===== config.mk =====
export PLATFORM = asap7
export DESIGN_NAME = mem_arbiter
export DESIGN_NICKNAME = d
export VERILOG_FILES = /design/src/rtl/mem_arbiter_pkg.sv /design/src/rtl/mem_arbiter_rr_pick2.sv /design/src/rtl/mem_arbiter.sv
export SDC_FILE = /design/constraint.sdc
export NUM_CORES = 1
export LEC_CHECK = 0
export ABC_AREA = 1
export BUFFER_PORTS_ARGS = -buffer_cell BUFx2_ASAP7_75t_R
export CORE_ASPECT_RATIO = 1.25
export CORE_MARGIN = 2
export CORE_UTILIZATION = 48
export CORNER = WC
export DETAILED_ROUTE_END_ITERATION = 8
export GPL_TIMING_DRIVEN = 0
export PLACE_DENSITY = 0.92
export SYNTH_ARGS = -nofsm -noshare
export SYNTH_HDL_FRONTEND = slang
export SYNTH_SLANG_ARGS = --single-unit

===== constraint.sdc =====
# times in ps, capacitances in fF
create_clock -name clk -period 420 [get_ports clk]
set_clock_uncertainty 10 [all_clocks]
set_input_delay 21 -clock clk [delete_from_list [all_inputs] [get_ports clk]]
set_output_delay 21 -clock clk [all_outputs]
set_load 0.5 [all_outputs]

===== src/rtl/mem_arbiter_pkg.sv =====
`default_nettype none
// ============================================================================
// Module      : mem_arbiter_pkg
// Description : Shared encodings for the two-port memory arbiter: FSM state
//               codes and requester port identifiers.
// Revision    : 1.0 - initial release
// ============================================================================
package mem_arbiter_pkg;

    // FSM state encoding (explicit 1-bit width)
    localparam logic [0:0] ST_IDLE = 1'b0;  // no transaction outstanding
    localparam logic [0:0] ST_WAIT = 1'b1;  // one transaction outstanding

    // Requester identifiers, also used as the owner / last-served encoding
    localparam logic PORT_A = 1'b0;
    localparam logic PORT_B = 1'b1;

endpackage
`default_nettype wire


===== src/rtl/mem_arbiter_rr_pick2.sv =====
`default_nettype none
// ============================================================================
// Module      : rr_pick2
// Description : Combinational 2-way round-robin picker. When both requests
//               are high, the port that was not served last wins.
// Ports       : req[1:0]   - request vector (bit 0 = A, bit 1 = B)
//               last       - port served most recently
//               grant[1:0] - one-hot grant, zero when no request
//               winner     - id of the granted port (don't-care if none)
// Revision    : 1.0 - initial release
// ============================================================================
module rr_pick2
    import mem_arbiter_pkg::*;
(
    input  logic [1:0] req,
    input  logic       last,
    output logic [1:0] grant,
    output logic       winner
);

    always_comb begin
        winner = PORT_A;
        grant  = 2'b00;
        if (req == 2'b11) begin
            winner = ~last;
        end else if (req[1]) begin
            winner = PORT_B;
        end
        if (|req) begin
            grant = (winner == PORT_B) ? 2'b10 : 2'b01;
        end
    end

endmodule
`default_nettype wire


===== src/rtl/mem_arbiter.sv =====
`default_nettype none
// ============================================================================
// Module      : mem_arbiter
// Description : Two-port round-robin arbiter in front of one delayed byte
//               memory (doit/busy/rvalid handshake). Tracks a single
//               outstanding transaction and returns completion and read data
//               to the port that owns it.
// Ports       : clk, init (async active-high reset)
//               a_* / b_* : requester ports (req/addr/wdata/wselect in,
//                           gnt/done/rdata out)
//               m_*       : memory port (addr/wdata/wselect/doit out,
//                           busy/rvalid/rdata in)
// Revision    : 1.0 - initial release
// ============================================================================
module mem_arbiter
    import mem_arbiter_pkg::*;
#(
    parameter int LOGSIZE = 1
) (
    input  logic               clk,
    input  logic               init,
    input  logic               a_req,
    input  logic [LOGSIZE-1:0] a_addr,
    input  logic [7:0]         a_wdata,
    input  logic               a_wselect,
    output logic               a_gnt,
    output logic               a_done,
    output logic [7:0]         a_rdata,
    input  logic               b_req,
    input  logic [LOGSIZE-1:0] b_addr,
    input  logic [7:0]         b_wdata,
    input  logic               b_wselect,
    output logic               b_gnt,
    output logic               b_done,
    output logic [7:0]         b_rdata,
    output logic [LOGSIZE-1:0] m_addr,
    output logic [7:0]         m_wdata,
    output logic               m_wselect,
    output logic               m_doit,
    input  logic               m_busy,
    input  logic               m_rvalid,
    input  logic [7:0]         m_rdata
);

    logic [0:0] r_state;
    logic [0:0] w_state_nxt;
    logic       r_owner;
    logic       r_owner_wr;
    logic       r_last;
    logic [7:0] r_rdata;

    logic [1:0] w_grant;
    logic       w_winner;
    logic       w_issue;
    logic       w_complete;

    rr_pick2 u_pick (
        .req    ({b_req, a_req}),
        .last   (r_last),
        .grant  (w_grant),
        .winner (w_winner)
    );

    // Issue is legal in IDLE and in the completion cycle of WAIT; both reduce
    // to "memory not busy". A busy memory in IDLE (stale op after reset) thus
    // blocks issue as well. init gates everything so outputs are 0 in reset.
    assign w_issue    = !init && !m_busy && (a_req || b_req);

    // Completion is the first WAIT cycle with busy low. done is derived from
    // the registered owner/state so it pulses exactly in that cycle, which is
    // also the cycle a back-to-back issue may happen.
    assign w_complete = !init && (r_state == ST_WAIT) && !m_busy;

    always_comb begin
        a_gnt       = 1'b0;
        b_gnt       = 1'b0;
        m_doit      = 1'b0;
        m_addr      = '0;
        m_wdata     = '0;
        m_wselect   = 1'b0;
        w_state_nxt = r_state;

        if (w_issue) begin
            a_gnt  = w_grant[0];
            b_gnt  = w_grant[1];
            m_doit = 1'b1;
            if (w_winner == PORT_B) begin
                m_addr    = b_addr;
                m_wdata   = b_wdata;
                m_wselect = b_wselect;
            end else begin
                m_addr    = a_addr;
                m_wdata   = a_wdata;
                m_wselect = a_wselect;
            end
            w_state_nxt = ST_WAIT;
        end else if (w_complete) begin
            w_state_nxt = ST_IDLE;
        end
    end

    assign a_done  = w_complete && (r_owner == PORT_A);
    assign b_done  = w_complete && (r_owner == PORT_B);
    assign a_rdata = r_rdata;
    assign b_rdata = r_rdata;

    always_ff @(posedge clk or posedge init) begin
        if (init) begin
            r_state    <= ST_IDLE;
            r_owner    <= PORT_A;
            r_owner_wr <= 1'b0;
            r_last     <= PORT_B;
            r_rdata    <= 8'h00;
        end else begin
            r_state <= w_state_nxt;
            if (w_issue) begin
                r_owner    <= w_winner;
                r_owner_wr <= m_wselect;
                r_last     <= w_winner;
            end
            // rvalid outside a read transaction belongs to nobody; drop it.
            if ((r_state == ST_WAIT) && m_rvalid && !r_owner_wr) begin
                r_rdata <= m_rdata;
            end
        end
    end

endmodule
`default_nettype wire


=== After elaboration in Yosys (flattened, before gate mapping) ===
Cells that the tools add are included.

* Bits in registers: 12
* Input port bits: 34
* Output and inout port bits: 31
* Word-level logic and storage cells: 37

* Equal/unequal tests: 1
* Multiplexer cells: 15
* Bitwise operators: 2
* Reduce and logical (&&, ||, !) cells: 14

{| class="wikitable"
|+ Operator list
! cell !! count
|-
| two-way mux 8 bit || 2
|-
| two-way mux 1 bit || 11
|-
| logical AND 1 bit || 8
|-
| two-way mux 2 bit || 2
|-
| zero test 1 bit || 3
|-
| == test 2 bit, second input constant || 1
|-
| NOT 1 bit || 2
|-
| nonzero test 2 bit || 1
|-
| OR reduction 2 bit || 1
|-
| logical OR 1 bit || 1
|}

=== Longest topological paths before layout ===
Gate-level depths: netlist of the first run.

* Word-level depth: 5
* Gate-level depth with buffers: 6

=== Hierarchy ===
Synthesis of the first run repeated with hierarchy kept, for this count alone.

* Cells, all modules: 120
* Area total of the unflattened synthesis: 13.851 um^2

{| class="wikitable"
|+ Modules (own cells, without submodules)
! module !! times used !! cells each !! area each (um^2) !! sequential area each (um^2)
|-
| mem_arbiter || 1 || 114 || 13.384 || 4.549
|-
| rr_pick2 || 1 || 6 || 0.467 || 0.000
|}

=== Least setup slack after synthesis of the first run ===
OpenSTA, ideal clock, no wires.

* Kind: register -> register
* Start: reg r_state
* End: reg r_rdata[0], in the netlist a_rdata[0]
* Library setup time: 36.5 ps
* Arrival: 236.2 ps
* Path slack: 137.3 ps
* Cell stages (with the launch flop): 5
* Buffers on the path: 2
* Cells stage by stage: DFFASRHQNx1 > OR3x1 > BUFx6f > BUFx6f > OAI21x1

* Word-level cells in the longest chain between the ends: 2

{| class="wikitable"
|+ Ends and longest elaborated chain
! element !! line !! RTL
|-
| start: declaration || mem_arbiter.sv:45 || <nowiki>logic [0:0] r_state;</nowiki>
|-
| start signal: assignment || mem_arbiter.sv:115 || <nowiki>r_state <= w_state_nxt;</nowiki>
|-
| logical AND 1 bit (2 in a row) || mem_arbiter.sv:122 || <nowiki>if ((r_state == ST_WAIT) && m_rvalid && !r_owner_wr) begin</nowiki>
|-
| end signal: assignment || mem_arbiter.sv:123 || <nowiki>r_rdata <= m_rdata;</nowiki>
|-
| end: declaration || mem_arbiter.sv:50 || <nowiki>logic [7:0] r_rdata;</nowiki>
|}

Every way passes these cells.
A chain may end at the register's enable or synchronous reset.

=== Final worst setup path of the first run ===
* Start: reg r_last
* End: out m_wselect

* Word-level cells in the longest chain between the ends: 4

{| class="wikitable"
|+ Ends and longest elaborated chain
! element !! line !! RTL
|-
| start: declaration || mem_arbiter.sv:49 || <nowiki>logic r_last;</nowiki>
|-
| start signal: assignment || mem_arbiter.sv:119 || <nowiki>r_last <= w_winner;</nowiki>
|-
| NOT 1 bit || mem_arbiter_rr_pick2.sv:25 || <nowiki>winner = ~last;</nowiki>
|-
| two-way mux 1 bit || mem_arbiter_rr_pick2.sv:24 || <nowiki>if (req == 2'b11) begin</nowiki>
|-
| two-way mux 1 bit || mem_arbiter.sv:87 || <nowiki>if (w_winner == PORT_B) begin</nowiki>
|-
| two-way mux 1 bit || mem_arbiter.sv:83 || <nowiki>if (w_issue) begin</nowiki>
|-
| end: declaration || mem_arbiter.sv:38 || <nowiki>output logic m_wselect,</nowiki>
|}

Every way passes these cells.

==> out/results.tsv, run 1 <==
metric	value	unit
CTS tree	done	
wire length on M2	137	um
storage element area	4.549	um^2
Sw Share	36.79	%
vias in the first global route	1307	
Clock Latency Late Sink	59	ps
Worst-Margin Slew	182.0	ps
internal power	0.00006522	W
nets	248	
hold path cells	4	
Max Buffers Root-to-Sink	2	
DRC	0	
Max IR drop VDD	3.144	mV
setup TNS	0	ps
slowest stage delay, CP	102	ps
CP Depth	6	
gate count of the mapped netlist	121	
area occupied by multi-input gates	6.357	um^2
post-CTS sizing	0	
Crit-path slowest cell	DFFASRHQNx1	
Worst setup SP type	flop	
DR pass1 iterations	2	
flop2flop setup slack	121	ps
Overall Global Routing Usage	5.578	%
RSZ-0062 raised after global routing	false	
Core Box Area	26.64	um^2
Peak Freq	2637	MHz
IO Port Bufs	64	
clock sinks	12	
initial DRC count	13	
Critical path buffers and inverters	2	
worst min path class	primary input to flop	
Logic pwr share	53.8	%
die area	87.66	um^2
Num CTS Buffers	3	
via/cell ratio	4.976	
M3 WL	183	um
PnR Total Power	0.0001035	W
reg2reg path depth	5	
sw power	0.00003809	W
CTS H-tree depth	1	
# setup viols final	0	
Leakage	220.6	nW
status	finished clean	
CTS Root Cell	BUFx2	
Routed Antenna Nets	0	
mapped cell area	13.73	um^2
IO Pins	65	
Pins Over Slew Limit	0	
Final Critical Period	379.2	ps
max_cap viols	0	
first-pass GRT wire length	630	um
Die Ht	9.980	um
CP Data Required Time	389	ps
Top delay family on crit path	flip-flops	
largest net degree at the start of global routing	14	
CP Class	flop to primary output	
Period Utilization, post-route	90.27	%
relative slew slack	43.13	%
share of power burned in registers	32.6	%
Overflow after GRT	0	
routed len/inst	1.610	um
Synth-to-Final Area Change	54.89	%
CP Max Fanout	10	
sequential-to-total area share from yosys stat	33.12	%
Synth Warn #	1	
Pwr Density	4867	nW/um^2
critical path cell sequence	OAI21x1, BUFx3, NOR2x1, NOR2x1, NOR2x1, BUFx2	
M4 WL post-DR	48	um
final wirelength	409	um
DR vias	1264	
Ant. Diodes	0	
number of synthesized register bits	12	
Yosys cell types	15	
Clock power frac	13.5	%
# rows	21	
Top cell by count, worst path	NOR2x1	
synthesized area per cell	0.1135	um^2
HPWL after DPL	343.9	um
crit end category	primary output	
initial core utilization	51.56	%
Final Hold Viols	0	
fraction of layout cells with a size suffix above 1	45.28	%
CTS clk-pin slew, worst paths	33	ps
Layout fillers	135	
CP arrival	348	ps
Die X	8.784	um
routability cong.	0.5038	
-- routing by layer --
layer | track usage (%) | share of wire (%)
M2 | 10.64 | 33
M3 | 10.73 | 45
M4 | 2.874 | 12
M5 | 3.141 | 9.5
M6 | 0 | 0
M7 | 0 | 0
-- cell families after synthesis --
logic type	count (synthesis)	share of synthesized area, %
buf+inv	44	20.28
flops	12	33.12
simple gates	40	25.90
other cells	1	0.3185
compound gates	24	20.38
-- tightest hold or removal path: stages --
cell     delay, ps
BUFx2           23
BUFx2           27
INVx1           14
OAI21x1         13
-- sequential cells by signal, summed over array words and instances, names as in the netlist --
signal and count:
r_owner_wr 1, r_last 1, a_rdata 8, r_state 1, r_owner 1
-- cell type report --
cell class / instances / area share, %
timing repair buffer: 77 / 26.39
buffer: 14 / 6.854
clock buffer: 3 / 1.028
tie: 12 / 2.467
tap: 42 / 5.757
multi-input combinational: 64 / 29.88
sequential: 12 / 21.38
inverter: 30 / 6.237
-- what timing repair did --
action	in CTS	in global routing
hold buffers	11	2
setup buffers	0	0
hold endpoints to repair	19	2
-- per-stage QoR --
stage	area, um^2	util [%]	instances	setup WS, ps	hold WS, ps
5_1_grt	21.27	79.86	254	21.53	2.035
2_1_floorplan	14.22	-	132	137.3	15.46
3_5_place_dp	20.11	75.48	238	77.54	43.63
6_report	21.27	79.86	254	40.85	1.370
3_3_place_gp	20.11	75.48	238	83.32	42.30
4_1_cts	21.13	79.31	252	37.08	0.4139
-- cells in the mapped netlist --
library cell	n	area [um^2]
AND3x1	2	0.1750
AOI21x1	10	1.166
BUFx12f	1	0.2624
BUFx2	8	0.5832
BUFx3	2	0.1750
BUFx6f	3	0.4374
DFFASRHQNx1	12	4.549
INVx1	29	1.268
INVx2	1	0.05832
NAND2x1	31	2.712
NOR2x1	4	0.3499
NOR2x2	1	0.1458
OAI21x1	14	1.633
OR3x1	2	0.1750
TIEHIx1	1	0.04374
-- layout by cell type (no fill, tap or decap), drive strengths merged --
master,instances
AND3,2
AOI21,10
BUF,94
DFFASRHQN,12
INV,30
NAND2,31
NOR2,5
OAI21,14
OR3,2
TIEHI,12
-- path summary, 6_finish.rpt --
| path | start | to |
|---|---|---|
| setup / recovery | r_last | m_wselect |
| hold / removal | m_rdata[0] | a_rdata[0] |
| setup reg to reg | r_state | a_rdata[5] |
| hold reg to reg | r_state | r_state |
| max in group asynchronous | init | r_last |
| min in group asynchronous | init | r_owner_wr |
-- power groups by stage --
stage	Sequential, W	Clock, W	Combinational, W
2_1_floorplan	0.0000341	0	0.0000331
3_3_place_gp	0.0000343	0	0.0000531
3_5_place_dp	0.0000344	0	0.0000544
4_1_cts	0.0000338	0.0000139	0.0000561
5_1_grt	0.0000341	0.0000148	0.0000596
6_report	0.0000338	0.0000140	0.0000557
(Power assumes the default switching activity.)
==> run 2: changes to the inputs <==
CORE_ASPECT_RATIO = not set   (was 1.25)
clock period = 441 ps   (was 420 ps; I/O delays follow)
==> out/results.tsv, run 2 (synthesis gave the netlist of run 1 again) <==
metric	value	unit	change
Largest register FFs	8		unchanged
WHS	4.180	ps	+2.810 ps
CP Max Fanout	10		unchanged
hold path start	b_req		
clock sinks	12		unchanged
Final Cell Area	21.62	um^2	+1.6%
DR pass1 iterations	3		+1
CTS Root Cell	BUFx2		
via/cell ratio	5.078		+2.1%
CP Data Required Time	409	ps	+20 ps
Reg2Reg Launch Point	r_state		
routed len/inst	1.651	um	+2.5%
CTS clk-pin slew, worst paths	36	ps	+3 ps
worst min path class	primary input to flop		
Cell Area, Placed	19.99	um^2	-0.58%
Num CTS Buffers	3		unchanged
Worst Hold Path EP	r_owner		
Worst setup SP type	flop		
IO Port Bufs	64		unchanged
Final Hold Viols	0		unchanged
Period Utilization, post-route	88.06	%	
M3 WL	221	um	+21%
Leakage	227.6	nW	+3.2%
CP arrival	356	ps	+8 ps
routability cong.	0.4935		-2.0%
HPWL after DPL	363.4	um	+5.7%
Peak Freq	2575	MHz	
# setup viols final	0		unchanged
slowest stage delay, CP	106	ps	+4 ps
initial core utilization	50.59	%	-0.97 points
nets	252		+1.6%
Synth-to-Final Area Change	57.43	%	
CTS H-tree depth	1		unchanged
Crit-path slowest cell	DFFASRHQNx1		
RSZ-0062 raised after global routing	false		
vias in the first global route	1362		+4.2%
crit end category	primary output		
largest net degree at the start of global routing	14		unchanged
Routed Antenna Nets	0		unchanged
Ant. Diodes	0		unchanged
status	finished clean		
M4 WL post-DR	28	um	-42%
flop2flop setup slack	143	ps	+21 ps
Worst-Margin Slew	183.8	ps	+1.776 ps
post-CTS sizing	0		unchanged
Final WS setup	52.65	ps	+11.80 ps
DRC	0		unchanged
Core Box Area	27.15	um^2	+1.9%
IO Pins	65		unchanged
Overflow after GRT	0		unchanged
Pins Over Slew Limit	0		unchanged
Overall Global Routing Usage	5.930	%	+0.35 points
die area	87.40	um^2	-0.30%
setup slack at placement	95.28	ps	+17.74 ps
Die Ht	9.349	um	-6.3%
Final Critical Period	388.4	ps	
setup TNS	0	ps	unchanged
initial DRC count	18		+5
critical path cell sequence	OAI21x1, BUFx3, NOR2x1, NOR2x1, NOR2x1, BUFx2		
fraction of layout cells with a size suffix above 1	46.54	%	+1.3 points
reg2reg path depth	5		unchanged
final wirelength	421	um	+2.9%
DR vias	1295		+2.5%
# rows	19		-9.5%
Max Buffers Root-to-Sink	2		unchanged
PnR Total Power	0.0001056	W	+2.0%
max_cap viols	0		unchanged
Pwr Density	4885	nW/um^2	+0.36%
relative slew slack	42.57	%	-0.55 points
most frequent cells in the layout	92 x BUFx2, 31 x NAND2x1, 29 x INVx1		
wire length on M2	99	um	-28%
CP Class	flop to primary output		
hold path cells	4		unchanged
Clock Latency Late Sink	62	ps	+2 ps
Max IR drop VDD	5.056	mV	+61%
Top cell by count, worst path	NOR2x1		
capture point of the worst reg-to-reg path	a_rdata[6]		
first-pass GRT wire length	653	um	+3.7%
commonest non-fill, non-tap cell in the layout	BUFx2		
Die X	9.349	um	+6.4%
CTS tree	done		
-- run 2: changes by cell type in the layout (fill, tap and decap cells not counted) --
cell   change
BUFx2      +4
BUFx8      +1
-- run 2: final cells by class --
cell class,count,area [um^2]
Buffer,14,1.458
Clock buffer,4,0.3937
Fill cell,125,5.526
Inverter,30,1.327
Multi-Input combinational cell,64,6.357
Sequential cell,12,4.549
Tap cell,38,1.108
Tie cell,12,0.5249
Timing Repair Buffer,81,5.905
-- run 2: repair_timing --
action | CTS | global route
hold endpoints to repair | 19 | 4
hold buffers | 13 | 4
setup buffers | 0 | 0
-- run 2: stage by stage --
stage | util, % | instances
2_1_floorplan | - | 132
3_3_place_gp | 73.63 | 234
3_5_place_dp | 73.63 | 234
4_1_cts | 78.57 | 251
5_1_grt | 79.65 | 255
6_report | 79.65 | 255
-- run 2: critical path: cells and delay by family (launching register included) --
kind | cells | cell delay [ps]
DFF | 1 | 106
AOI/OAI and AO/OA | 1 | 31
buffers and inverters | 2 | 83
and+or+nand+nor | 3 | 72
-- run 2: per-layer routing --
metal  global-route usage [%]  part of all wire [%]
M2                      7.549                    24
M3                      13.44                    52
M4                      2.450                   6.7
M5                      5.571                    17
M6                          0                     0
M7                          0                     0
-- run 2: power by group --
group	switching, W	internal (W)
logic	0.0000264	0.0000270
registers	0.00000225	0.0000300
clock network	0.00000843	0.0000114
-- run 2: worst max-delay path by stage --
stage               startpoint    endpoint  slack (ps)
finish                  r_last   m_wselect          53
global route            r_last   m_wselect          34
CTS                     r_last   m_wselect          52
detailed placement        init       b_gnt          95
global placement          init       b_gnt         102
floorplan              r_state  a_rdata[0]         158
